File: src/rtl/srio_resp_pkg.sv
// Shared definitions for the SRIO logical-layer response path.
// State encoding, FTYPE codes, TUSER field positions and an index-width helper.
package srio_resp_pkg;

  typedef enum logic {
    IDLE_s = 1'b0,
    PKT_s  = 1'b1
  } arb_state_t;

  localparam logic [3:0] FTYPE_DOORB  = 4'hA;
  localparam logic [3:0] FTYPE_NWRITE = 4'h5;
  localparam logic [3:0] FTYPE_RESP   = 4'hD;
  localparam logic [3:0] FTYPE_MAINT  = 4'h8;

  // tuser = {src_id, des_id}
  localparam int TUSER_SRC_MSB = 31;
  localparam int TUSER_SRC_LSB = 16;
  localparam int TUSER_DES_MSB = 15;
  localparam int TUSER_DES_LSB = 0;

  function automatic int idx_w(input int n);
    return (n > 1) ? $clog2(n) : 1;
  endfunction

endpackage

File: src/rtl/tresp_arbiter_rr_pick.sv
// Combinational round-robin selector: first asserted request after i_last, wrapping.
// Reusable by any arbiter that keeps its own last-grant pointer.
module rr_pick
  import srio_resp_pkg::*;
#(
  parameter int N  = 3,
  parameter int IW = idx_w(N)
) (
  input  logic [N-1:0]  i_req,
  input  logic [IW-1:0] i_last,
  output logic [N-1:0]  o_pick_oh,
  output logic [IW-1:0] o_pick_idx,
  output logic          o_pick_vld
);

  // Scan offsets 1..N from the last grant, so the previous winner is considered last.
  always_comb begin
    o_pick_oh  = '0;
    o_pick_idx = '0;
    o_pick_vld = 1'b0;
    for (int k = 1; k <= N; k++) begin
      for (int i = 0; i < N; i++) begin
        if (!o_pick_vld && i_req[i] && (i == ((int'(i_last) + k) % N))) begin
          o_pick_vld    = 1'b1;
          o_pick_oh[i]  = 1'b1;
          o_pick_idx    = IW'(i);
        end
      end
    end
  end

endmodule

File: src/rtl/tresp_arbiter.sv
// Packet-locked round-robin arbiter for the SRIO tresp channel (log_clk domain).
// Optional per-port packet counters are built when RESP_ARB_STATS_EN is defined.
//
// state  | meaning
// IDLE_s | no owner; arbitrate among valid ports, grant lands next cycle
// PKT_s  | granted port passes through until its tlast beat transfers
module tresp_arbiter
  import srio_resp_pkg::*;
#(
  parameter int NUM_PORTS = 3,
  parameter int CNT_W     = 16
) (
  input  logic                       log_clk,
  input  logic                       log_rst,
  input  logic [NUM_PORTS-1:0]       src_tvalid_in,
  output logic [NUM_PORTS-1:0]       src_tready_o,
  input  logic [NUM_PORTS-1:0]       src_tlast_in,
  input  logic [NUM_PORTS*64-1:0]    src_tdata_in,
  input  logic [NUM_PORTS*8-1:0]     src_tkeep_in,
  input  logic [NUM_PORTS*32-1:0]    src_tuser_in,
  input  logic                       tresp_tready_in,
  output logic                       tresp_tvalid_o,
  output logic                       tresp_tlast_o,
  output logic [63:0]                tresp_tdata_o,
  output logic [7:0]                 tresp_tkeep_o,
  output logic [31:0]                tresp_tuser_o,
  output logic [NUM_PORTS-1:0]       grant_o,
  output logic                       busy_o,
  output logic [NUM_PORTS*CNT_W-1:0] pkt_cnt_o
);

  localparam int IW = idx_w(NUM_PORTS);

  arb_state_t           r_state;
  logic [NUM_PORTS-1:0] r_grant;
  logic [IW-1:0]        r_last;

  logic [NUM_PORTS-1:0] w_pick_oh;
  logic [IW-1:0]        w_pick_idx;
  logic                 w_pick_vld;

  logic        w_vld;
  logic        w_last;
  logic [63:0] w_data;
  logic [7:0]  w_keep;
  logic [31:0] w_user;
  logic        w_done;

  rr_pick #(.N(NUM_PORTS), .IW(IW)) u_pick (
    .i_req      (src_tvalid_in),
    .i_last     (r_last),
    .o_pick_oh  (w_pick_oh),
    .o_pick_idx (w_pick_idx),
    .o_pick_vld (w_pick_vld)
  );

  // r_grant is zero outside PKT_s, so the mux yields all-zero when idle.
  always_comb begin
    w_vld  = 1'b0;
    w_last = 1'b0;
    w_data = '0;
    w_keep = '0;
    w_user = '0;
    for (int i = 0; i < NUM_PORTS; i++) begin
      if (r_grant[i]) begin
        w_vld  = src_tvalid_in[i];
        w_last = src_tlast_in[i];
        w_data = src_tdata_in[64*i +: 64];
        w_keep = src_tkeep_in[8*i +: 8];
        w_user = src_tuser_in[32*i +: 32];
      end
    end
  end

  assign tresp_tvalid_o = w_vld;
  assign tresp_tlast_o  = w_vld & w_last;
  assign tresp_tdata_o  = w_vld ? w_data : '0;
  assign tresp_tkeep_o  = w_vld ? w_keep : '0;
  assign tresp_tuser_o  = w_vld ? w_user : '0;
  assign src_tready_o   = r_grant & {NUM_PORTS{tresp_tready_in}};
  assign w_done         = w_vld & tresp_tready_in & w_last;
  assign grant_o        = r_grant;
  assign busy_o         = (r_state == PKT_s);

  always_ff @(posedge log_clk or posedge log_rst) begin
    if (log_rst) begin
      r_state <= IDLE_s;
      r_grant <= '0;
      r_last  <= IW'(NUM_PORTS - 1);
    end else begin
      unique case (r_state)
        IDLE_s: begin
          if (w_pick_vld) begin
            r_grant <= w_pick_oh;
            r_last  <= w_pick_idx;
            r_state <= PKT_s;
          end
        end
        PKT_s: begin
          if (w_done) begin
            r_grant <= '0;
            r_state <= IDLE_s;
          end
        end
        default: begin
          r_grant <= '0;
          r_state <= IDLE_s;
        end
      endcase
    end
  end

`ifdef RESP_ARB_STATS_EN
  logic [NUM_PORTS-1:0][CNT_W-1:0] r_cnt;

  // Saturating so a long-running link never wraps back to a misleading small count.
  always_ff @(posedge log_clk or posedge log_rst) begin
    if (log_rst) begin
      r_cnt <= '0;
    end else begin
      for (int i = 0; i < NUM_PORTS; i++) begin
        if (w_done && r_grant[i] && (r_cnt[i] != {CNT_W{1'b1}})) begin
          r_cnt[i] <= r_cnt[i] + CNT_W'(1);
        end
      end
    end
  end

  assign pkt_cnt_o = r_cnt;
`else
  assign pkt_cnt_o = '0;
`endif

endmodule
File: config.mk
export PLATFORM = asap7
export DESIGN_NAME = tresp_arbiter
export DESIGN_NICKNAME = d
export VERILOG_FILES = /design/src/rtl/srio_resp_pkg.sv /design/src/rtl/tresp_arbiter_rr_pick.sv /design/src/rtl/tresp_arbiter.sv
export SDC_FILE = /design/constraint.sdc
export NUM_CORES = 1
export LEC_CHECK = 0
export ABC_AREA = 1
export ABC_CLOCK_PERIOD_IN_PS = 260
export BUFFER_PORTS_ARGS = -buffer_cell BUFx2_ASAP7_75t_R
export CAP_MARGIN = 20
export CORE_AREA = 2 2 14.6 14.8
export CORNER = BC
export DETAILED_ROUTE_END_ITERATION = 8
export DIE_AREA = 0 0 16.6 16.8
export HOLD_SLACK_MARGIN = 6.0
export PLACE_DENSITY = 0.7
export SLEW_MARGIN = 20
export SYNTH_ARGS = -nofsm -noshare
export SYNTH_HDL_FRONTEND = slang
export SYNTH_SLANG_ARGS = --single-unit
File: constraint.sdc
# times in ps, capacitances in fF
create_clock -name log_clk -period 260 [get_ports log_clk]
set_input_delay 52 -clock log_clk [delete_from_list [all_inputs] [get_ports log_clk]]
set_output_delay 52 -clock log_clk [all_outputs]
set_load 0.5 [all_outputs]
# After elaboration in Yosys (flattened, before gate mapping)
# Cells that the tools add are included.
[totals] register_bits=6 input_bits=321 out_inout_bits=161 wordCells=101
[op_classes] addsub=3 div_mod_pow=3 eq_ne=8 mux=49 bitwise=5 reduce_logical=30
[ops] operator="$mux 64" n=4
[ops] operator="$mux 32" n=4
[ops] operator="$eq 2x32->1 const A" n=3
[ops] operator="$eq 3x32->1 const A" n=3
[ops] operator="$logic_not 32->1" n=3
[ops] operator="$mod 32x3->32 const B" n=3
[ops] operator="$mux 8" n=4
[ops] operator="$mux 1" n=26
[ops] operator="$logic_and 1x1->1" n=17
[ops] operator="$mux 2" n=7
[ops] operator="$logic_not 1->1" n=8
[ops] operator="$add 2x2->3 const B" n=2
[ops] operator="$mux 3" n=2
[ops] operator="$pmux 3 s2" n=1
[ops] operator="$ne 2x1->1 const B" n=2
[ops] operator="$reduce_and 2->1" n=2
[ops] operator="$add 2x1->3 const B" n=1
[ops] operator="$and 1x1->1" n=3
[ops] operator="$and 3x3->3" n=1
[ops] operator="$pmux 1 s2" n=1
[ops] operator="$not 1->1" n=1

# Depth between registers and ports, before layout
# Gate-level depths: netlist of run 1.
[depth] ltp_word=39 ltp_mapped=9 ltp_nobuf=8

# Cells and area by module
# From an unflattened synthesis of run 1, not the netlist that was laid out.
[unflattened] hier_cells=496 hier_area_um2=52.138
[by_module_without_submodules] module="tresp_arbiter" instances=1 cells_each=463 area_per_inst_um2=48.595 seq_area_each_um2=2.274
[by_module_without_submodules] module="rr_pick" instances=1 cells_each=33 area_per_inst_um2=3.543 seq_area_each_um2=0.000

# Worst setup path before layout of run 1
# Ideal clock, no wire load.
[synth_path] kind="register to output" startpoint="reg r_grant[1], in the netlist grant_o[1]" endpoint="out tresp_tkeep_o[0]" arrival_ps=177.3 required_ps=208.0 slack_ps=30.7 stages_incl_launch_ff=7 n_path_buf=2 cell_sequence="DFFASRHQNx1 INVx2 AO21x1 OA22x2 BUFx12f BUFx12f OA211x2"
[synth_between] elab_chain_len=3 elab_cells_between_ends=5 classes_between="mux (5)"
[synth_lines] item="from (decl)" line="tresp_arbiter.sv:35" rtl="logic [NUM_PORTS-1:0] r_grant;"
[synth_lines] item="from (signal assigned)" line="tresp_arbiter.sv:94" rtl="r_grant <= w_pick_oh;"
[synth_lines] item="$mux 8 or $mux 1 (tied branches) (2 in a row)" line="tresp_arbiter.sv:65" rtl="if (r_grant[i]) begin"
[synth_lines] item="$mux 8 *" line="tresp_arbiter.sv:78" rtl="assign tresp_tkeep_o = w_vld ? w_keep : '0;"
[synth_lines] item="to (decl)" line="tresp_arbiter.sv:25" rtl="output logic [7:0] tresp_tkeep_o,"
# Mark *: on every way between the ends. The rest lies on a longest branch, timed or not.

# Final worst setup path of run 1
[layout_path] startpoint="reg r_grant[2], in the netlist grant_o[2]" endpoint="out tresp_tdata_o[42]"
[layout_between] elab_chain_len=2 elab_cells_between_ends=3 classes_between="mux (3)"
[layout_lines] item="$mux 64 or $mux 1 (tied branches)" line="tresp_arbiter.sv:65"
[layout_lines] item="$mux 64 *" line="tresp_arbiter.sv:77" rtl="assign tresp_tdata_o = w_vld ? w_data : '0;"
[layout_lines] item="to (decl)" line="tresp_arbiter.sv:24" rtl="output logic [63:0] tresp_tdata_o,"
# Marked as above.

==> impl_metrics.tcl, run 1 <==
set metrics [dict create \
    place_area_sq_um 74.9 \
    rsz0062_at_grt "yes" \
    vias_per_cell 7.61 \
    clkTransAtPathRegs_ps 8 \
    ys_seq_area_share_pct 5.14 \
    powerDensity_nw_per_um2 25400 \
    power.leakage_nw 54.0 \
    ir_worst_vdd_mv 6.94 \
    cpMaxStageDelayCell "DFFASRHQNx1" \
    grt_max_degree 108 \
    fin_skew_ps 0.589 \
    final_nets 1134 \
    core_area_sq_um 156 \
    crit_arrival_ps 226 \
    die_h_um 16.8 \
    postRouteAntennaNets 0 \
    critPathMaxStageDelay_ps 52 \
    synth.distinct_cells 30 \
    drive_gt1_share_pct 73.7 \
    rows 46 \
    worst_slew_pin_slew_ps 117 \
    final_common_cell "BUFx2" \
    cts_tree "built" \
    dr.first_iter.drc_count 272 \
    seq_area_sq_um 2.27 \
    cp-end-kind "primary output" \
    setup_viol 104 \
    finalCritPeriodShare_pct 107 \
    post_drt_wl_per_cell_um 3.42 \
    start_kind "flop" \
    vias 6871 \
    grt_first_pass_wirelength_um 4170 \
    routed_wl_um 3090 \
    worst-path-max-fanout 106 \
    grt_pass1_vias 6196 \
    drt_pass1_iterations 5 \
    grt_overflow 0 \
    critical_path_buf_inv_count 3 \
    holdBufCountCts 0 \
    io_buffers 433 \
    hold_class "in -> async" \
    io_pins 482 \
    maxCapViolations 0 \
    drv_slew 0 \
    die_area_sq_um 279 \
    cts_root_buf "BUFx4" \
    cp_cell_sequence "BUFx3 > BUFx16f > OA211x2 > BUFx3" \
    cp.required_ps 208 \
    place.gp.congestion 0.607 \
    fillers 811 \
    ctsLongestPathBuffers 2 \
    max_slew_margin_pct 63.5 \
    final_cell_mix "BUFx2, BUFx3, AO221x1, OA211x2, TIELOx1" \
    syn_area_sq_um 44.3 \
    cts_sinks 6 \
    holdWs_ps 24.8 \
    die_w_um 16.6 \
    critical_path_class "reg -> out" \
    setup_slack_ps -18.4 \
    cts_buffers 3 \
    postSynthCellCount 384 \
    yosysWarnings 1 \
    synth-seq-cells 6 \
    grtUsageTotal_pct 12.1 \
    fmax_ghz 3.59 \
    period_needed_ps 278 \
    multi_input_area_sq_um 32.6 \
    syn_avg_cell_area_sq_um 0.115 \
    start_util_pct 28.5 \
    dp_hpwl_um 2430 \
    cpLargestDelayFamily "buffers and inverters" \
    antenna_cells 0 \
    clock_latency_ps 34 \
    status "complete, but fails checks" \
    drcViolationCount 0 \
    violations "negative setup slack" \
    timing.final.hold_violations 0 \
    syn2layout_area_growth_pct 85.1 \
    stdcell_area_sq_um 82.0 \
    crit_top_cell "BUFx3" \
    htreeDepth 1 \
]
## kinds of logic after synthesis
kind of cell	Yosys count	synth area share (%)
AO/OA/AOI/OAI	222	65.5
buffers and inverters	122	21.3
AND/OR/NAND/NOR	31	7.57
flip-flops	6	5.14
other	2	0.198
XOR/XNOR	1	0.362
## state kept, by name, summed over array words and instances, names as in the netlist
register  cells
grant_o       3
r_last        2
busy_o        1
## final cells by class
| cell class | count | share of cell area [%] |
|---|---|---|
| repair buffers | 476 | 49.8 |
| multi-input cells | 255 | 39.8 |
| well taps | 92 | 3.27 |
| tie cells | 54 | 2.88 |
| flip-flops and latches | 6 | 2.77 |
| inverters | 17 | 1.05 |
| clock buffers | 3 | 0.374 |
## per-layer routing
layer | wire length, um | global-route usage, % | up-vias | share of wire, %
M1 | - | - | 2383 | -
M2 | 779 | 20.5 | 3144 | 25
M3 | 1140 | 19.7 | 1036 | 37
M4 | 721 | 11.2 | 306 | 23
M5 | 446 | 9.56 | 2 | 14
M6 | 0 | 0 | 0 | 0
M7 | 0 | 0 | - | 0
## where the power goes
group / switching, mW / internal [mW]
clock network: 0.0127 / 0.0274
logic: 0.790 / 1.18
registers: 0.0210 / 0.0479
total: 0.824 / 1.26
## cell usage after synthesis
master	n	area [sq um]
NAND3x2	1	0.292
INVx3	1	0.0729
BUFx2	94	6.85
AO21x1	3	0.262
AOI22x1	1	0.146
OR2x2	2	0.175
OA211x2	104	12.1
NAND2x1	8	0.700
BUFx3	6	0.525
TIEHIx1	1	0.0437
INVx2	2	0.117
OA22x2	1	0.146
OR5x1	1	0.117
AND2x2	1	0.0875
BUFx6f	1	0.146
OA21x2	2	0.204
XOR2x2	1	0.160
DFFASRHQNx1	6	2.27
INVx4	1	0.0875
AND5x1	2	0.233
NOR2x1	9	0.787
INVx1	13	0.569
NAND3x1	4	0.642
BUFx12f	4	1.05
TIELOx1	1	0.0437
OAI21x1	6	0.700
NAND2x2	1	0.146
AO221x1	104	15.2
AND3x1	2	0.175
AO31x2	1	0.233
## stage by stage
step                      total power [mW]  TNS [ps]  cells  util [%]  worst slack, ps
after floorplan                       1.26         0    436         -             30.7
after global placement                1.64         0    875      48.2             20.9
after detailed placement              1.64         0    875      48.2             19.5
after CTS                             2.03      -269    900      52.1            -5.12
after global routing                  2.16     -1162    903      52.7            -16.8
final                                 2.08      -667    903      52.7            -18.4
## worst paths after layout
check                            from  slack [ps]  depth (start not counted)                 to
hold / removal                log_rst          25                          2         grant_o[0]
hold reg to reg             r_last[0]          48                          1          r_last[0]
max in group asynchronous     log_rst         211                          2          r_last[1]
min in group log_clk        r_last[0]          48                          1          r_last[0]
setup / recovery           grant_o[2]         -18                          4  tresp_tdata_o[42]
setup reg to reg           grant_o[2]          59                          8         grant_o[0]
## timing repair
action                     4_1_cts  5_1_grt
resized for setup              135       19
cloned                          14        2
pin swaps                       68        9
setup endpoints to repair      105      105
setup buffers                    8        1
Power figures use the tool's default switching activity.
==> run 2: changes to the inputs <==
--- a/config.mk
+++ b/config.mk
@@ -15,6 +15,7 @@
 export DIE_AREA = 0 0 16.6 16.8
 export HOLD_SLACK_MARGIN = 6.0
 export PLACE_DENSITY = 0.7
+export REMOVE_ABC_BUFFERS = 1
 export SLEW_MARGIN = 20
 export SYNTH_ARGS = -nofsm -noshare
 export SYNTH_HDL_FRONTEND = slang
==> impl_metrics.tcl, run 2 (same netlist as run 1, synthesis figures left out) <==
set metrics [dict create \
    status "complete, but fails checks" \
    violations "negative setup slack" \
    fin_skew_ps 0.660 \
    clock_latency_ps 33 \
    vias 7048 \
    worst_slew_pin_slew_ps 98.0 \
    core_area_sq_um 156 \
    die_area_sq_um 279 \
    rsz0062_at_grt "yes" \
    dp_hpwl_um 2440 \
    cts_tree "built" \
    r2r-end "grant_o[1]" \
    grt_overflow 0 \
    worst-path-max-fanout 24 \
    stdcell_count 897 \
    final_cell_mix "BUFx2, BUFx3, AO221x1, OA211x2, TIELOx1" \
    post_drt_wl_per_cell_um 3.38 \
    grtUsageTotal_pct 11.7 \
    drcViolationCount 0 \
    routed_wl_um 3030 \
    clkTransAtPathRegs_ps 8 \
    power.leakage_nw 53.3 \
    cp-startpoint "grant_o[0]" \
    fmax_ghz 3.65 \
    placed_cells 872 \
    setup_viol 104 \
    dr_wl_m3_um 1160 \
    rows 46 \
    max_slew_margin_pct 69.4 \
    wl_m4_um 575 \
    rr_startpoint "grant_o[2]" \
    setup_slack_ps -13.7 \
    timing.final.hold_violations 0 \
    largest_reg_flops 3 \
    powerDensity_nw_per_um2 25300 \
    final_common_cell "BUFx2" \
    die_w_um 16.6 \
    cts_root_buf "BUFx4" \
    critical_path_class "reg -> out" \
    final_nets 1128 \
    postRouteAntennaNets 0 \
    holdBufCountCts 0 \
    finalCritPeriodShare_pct 105 \
    crit_arrival_ps 222 \
    start_kind "flop" \
    cp-end-kind "primary output" \
    reg2regPathDepth 10 \
    io_pins 482 \
    cts_buffers 3 \
    grt_max_degree 54 \
    drt_pass1_iterations 6 \
    grt_first_pass_wirelength_um 4060 \
    cts_sinks 6 \
    m2Wirelength_um 780 \
    place.gp.congestion 0.593 \
    cp.required_ps 208 \
    fillers 847 \
    ctsLongestPathBuffers 2 \
    drv_slew 0 \
    crit_path_end "tresp_tdata_o[48]" \
    maxCapViolations 0 \
    hold_class "in -> async" \
    vias_per_cell 7.86 \
    r2r_setup_slack_ps 50 \
    start_util_pct 28.5 \
    place_ws_ps 8.87 \
    ir_worst_vdd_mv 5.31 \
    grt_pass1_vias 6166 \
    htreeDepth 1 \
    antenna_cells 0 \
    drive_gt1_share_pct 73.5 \
    period_needed_ps 274 \
    io_buffers 433 \
    dr.first_iter.drc_count 299 \
    die_h_um 16.8 \
    syn2layout_area_growth_pct 83.1 \
]
run 2: cell count changes in the layout (fill, tap and decap cells not counted), moves of 3 or more:
cell / change
BUFx16f: -3
BUFx3: -3
BUFx2: +3
BUFx12f: +6
BUFx6f: -8
run 2: what timing repair did:
action	in CTS	in global routing
resized for setup	81	67
cloned	6	6
pin swaps	9	59
setup buffers	8	3
endpoints found under the setup margin	104	106
run 2: report_power, final:
| part | switching [mW] | total, mW | internal (mW) |
|---|---|---|---|
| Clock | 0.0119 | 0.0393 | 0.0274 |
| Sequential | 0.0201 | 0.0679 | 0.0479 |
| Combinational | 0.779 | 1.94 | 1.16 |
run 2: routing by layer:
layer | global-route usage (%) | share of wire [%] | up-vias
M1 | - | - | 2368
M2 | 19.6 | 26 | 3395
M5 | 10.9 | 17 | 2
M7 | 0 | 0 | -
M3 | 19.3 | 38 | 915
M4 | 9.13 | 19 | 368
M6 | 0.0436 | 0.033 | 0
run 2: worst min path at each step:
stage	startpoint	depth (start not counted)	endpoint
after floorplan	grant_o[0]	1	grant_o[0]
after global placement	grant_o[0]	1	grant_o[0]
after detailed placement	grant_o[0]	1	grant_o[0]
after CTS	log_rst	2	grant_o[0]
after global routing	log_rst	2	busy_o
final	log_rst	2	busy_o
run 2: critical path: stages, from the launching register on:
cell         delay, ps
DFFASRHQNx1         47
INVx3               11
NAND2x2             12
BUFx6f              16
INVx8               10
BUFx12f             18
AO221x1             25
OA211x2             28
BUFx3               13
run 2: area by class of cell:
class / instances / area, sq um / area share [%]
tap: 92 / 2.68 / 3.31
inverter: 17 / 0.933 / 1.15
timing repair buffer: 471 / 40.0 / 49.4
clock buffer: 3 / 0.306 / 0.378
sequential: 6 / 2.27 / 2.81
multi-input combinational: 254 / 32.5 / 40.1
tie: 54 / 2.36 / 2.91
run 2: stage by stage:
stage | utilization, % | total power, mW | area (sq um) | TNS [ps] | hold slack, ps
floorplan | - | 1.08 | 38.0 | -29657 | 44.4
global placement | 47.8 | 1.62 | 74.4 | 0 | 45.8
detailed placement | 47.8 | 1.62 | 74.4 | 0 | 45.8
CTS | 50.6 | 1.89 | 78.7 | -845 | 25.0
global route | 52.1 | 2.13 | 81.1 | -1830 | 25.6
finish | 52.1 | 2.05 | 81.1 | -968 | 25.6
==> run 3: changes to the inputs <==
--- a/config.mk
+++ b/config.mk
@@ -6,7 +6,7 @@
 export NUM_CORES = 1
 export LEC_CHECK = 0
 export ABC_AREA = 1
-export ABC_CLOCK_PERIOD_IN_PS = 260
+export ABC_CLOCK_PERIOD_IN_PS = 290
 export BUFFER_PORTS_ARGS = -buffer_cell BUFx2_ASAP7_75t_R
 export CAP_MARGIN = 20
 export CORE_AREA = 2 2 14.6 14.8
==> constraint.sdc (replaced) <==
# times in ps, capacitances in fF
create_clock -name log_clk -period 290 [get_ports log_clk]
set_input_delay 58 -clock log_clk [delete_from_list [all_inputs] [get_ports log_clk]]
set_output_delay 58 -clock log_clk [all_outputs]
set_load 0.5 [all_outputs]
==> impl_metrics.tcl, run 3 (same netlist as run 1, synthesis figures left out) <==
set metrics [dict create \
    status "complete, but fails checks" \
    violations "negative setup slack" \
    grt_first_pass_wirelength_um 3880 \
    worst-path-max-fanout 106 \
    routed_wl_um 2870 \
    io_buffers 433 \
    cp_cell_sequence "INVx2 > BUFx8 > AO221x1 > OA211x2 > BUFx2" \
    intPower_uw 821 \
    final_cell_mix "BUFx2, AO221x1, OA211x2" \
    grtUsageTotal_pct 11.2 \
    setup_slack_ps -34.6 \
    grt_pass1_vias 6012 \
    rsz0062_at_grt "yes" \
    die_area_sq_um 279 \
    start_util_pct 28.5 \
    setup_viol 57 \
    cpMaxStageDelayCell "DFFASRHQNx1" \
    p_clk_share_pct 2.4 \
    clkTransAtPathRegs_ps 9 \
    cpLargestDelayFamily "compound AO/OA/AOI/OAI gates" \
    drv_slew 0 \
    finalCritPeriodShare_pct 112 \
    max_slew_margin_pct 42.6 \
    syn2layout_area_growth_pct 67.2 \
    cts_buffers 3 \
    drt_pass1_iterations 5 \
    final_nets 1101 \
    place.gp.congestion 0.590 \
    postRouteAntennaNets 0 \
    totalPowerFinal_mw 1.46 \
    grt_max_degree 108 \
    critical_path_class "reg -> out" \
    core_area_sq_um 156 \
    rows 46 \
    worst_slew_pin_slew_ps 184 \
    critPathMaxStageDelay_ps 54 \
    period_needed_ps 325 \
    power.leakage_nw 43.8 \
    die_w_um 16.6 \
    hold_class "in -> async" \
    largest_reg_flops 3 \
    drcViolationCount 0 \
    fin_skew_ps 0.800 \
    cp-end-kind "primary output" \
    clock_latency_ps 34 \
    vias_per_cell 7.77 \
    ctsLongestPathBuffers 2 \
    io_pins 482 \
    powerDensity_nw_per_um2 19700 \
    r2r_setup_slack_ps 57 \
    dp_hpwl_um 2380 \
    start_kind "flop" \
    antenna_cells 0 \
    grt_overflow 0 \
    vias 6759 \
    rr_startpoint "grant_o[1]" \
    maxCapViolations 0 \
    drive_gt1_share_pct 72.6 \
    critical_path_buf_inv_count 3 \
    htreeDepth 1 \
    final_common_cell "BUFx2" \
    place_ws_ps 12.9 \
    seq_power_share_pct 4.1 \
    fillers 853 \
    ir_worst_vdd_mv 9.04 \
    cts_sinks 6 \
    comb_power_share_pct 93.4 \
    post_drt_wl_per_cell_um 3.30 \
    crit_arrival_ps 267 \
    cts_tree "built" \
    p_switching_uw 641 \
    swShare_pct 43.8 \
    dr.first_iter.drc_count 352 \
    reg2regPathDepth 7 \
    fmax_ghz 3.08 \
    cts_root_buf "BUFx4" \
    cp.required_ps 232 \
    die_h_um 16.8 \
    timing.final.hold_violations 0 \
    r2r-end "grant_o[0]" \
]
==> run 3: worst max-delay path by stage <==
stage,from,to,cells past startpoint
final,grant_o[1],tresp_tdata_o[0],5
after global routing,grant_o[1],tresp_tdata_o[1],6
after CTS,grant_o[1],tresp_tdata_o[1],6
after detailed placement,src_tvalid_in[0],tresp_tdata_o[1],7
after global placement,src_tvalid_in[0],tresp_tuser_o[12],7
after floorplan,grant_o[2],tresp_tdata_o[0],4
==> run 3: repair_timing <==
| action | 4_1_cts | 5_1_grt |
|---|---|---|
| resized for setup | 1 | 5 |
| hold buffers | 0 | 0 |
| setup buffers | 2 | 2 |
| endpoints found under the hold margin | 0 | 0 |
| endpoints found under the setup margin | 104 | 95 |
| pin swaps | 0 | 27 |
==> run 3: area by class of cell <==
| cell class | count | area, sq um | area share [%] |
|---|---|---|---|
| timing repair buffer | 444 | 33.1 | 44.7 |
| inverter | 17 | 0.846 | 1.14 |
| tie | 54 | 2.36 | 3.19 |
| multi-input combinational | 254 | 32.5 | 43.9 |
| clock buffer | 3 | 0.306 | 0.413 |
| tap | 92 | 2.68 | 3.62 |
| sequential | 6 | 2.27 | 3.07 |
==> run 3: power by group through the flow <==
stage,Clock (mW),Sequential [mW],Combinational [mW]
2_1_floorplan,0,0.112,0.858
3_3_place_gp,0,0.0671,1.33
3_5_place_dp,0,0.0674,1.33
4_1_cts,0.0361,0.0636,1.35
5_1_grt,0.0378,0.0615,1.42
6_report,0.0355,0.0605,1.37
==> run 3: through the flow <==
step                util (%)  std cells  TNS, ps  instance area (sq um)  hold WS [ps]
finish                  47.6        870    -1354                   74.1          30.8
global route            47.6        870    -41.9                   74.1          32.1
CTS                     47.4        868        0                   73.7          30.5
detailed placement      47.0        863        0                   73.2          46.0
global placement        47.0        863        0                   73.2          45.9
floorplan                  -        331   -26945                   38.0          44.4
==> run 3: layer usage <==
| metal | global-route usage (%) | part of all wire (%) | wire, um | vias to the layer above |
|---|---|---|---|---|
| M1 | - | - | - | 2314 |
| M2 | 17.6 | 25 | 724 | 3238 |
| M3 | 18.3 | 37 | 1060 | 840 |
| M4 | 9.85 | 19 | 557 | 363 |
| M5 | 10.9 | 18 | 526 | 4 |
| M6 | 0.0436 | 0.035 | 1 | 0 |
| M7 | 0 | 0 | 0 | - |
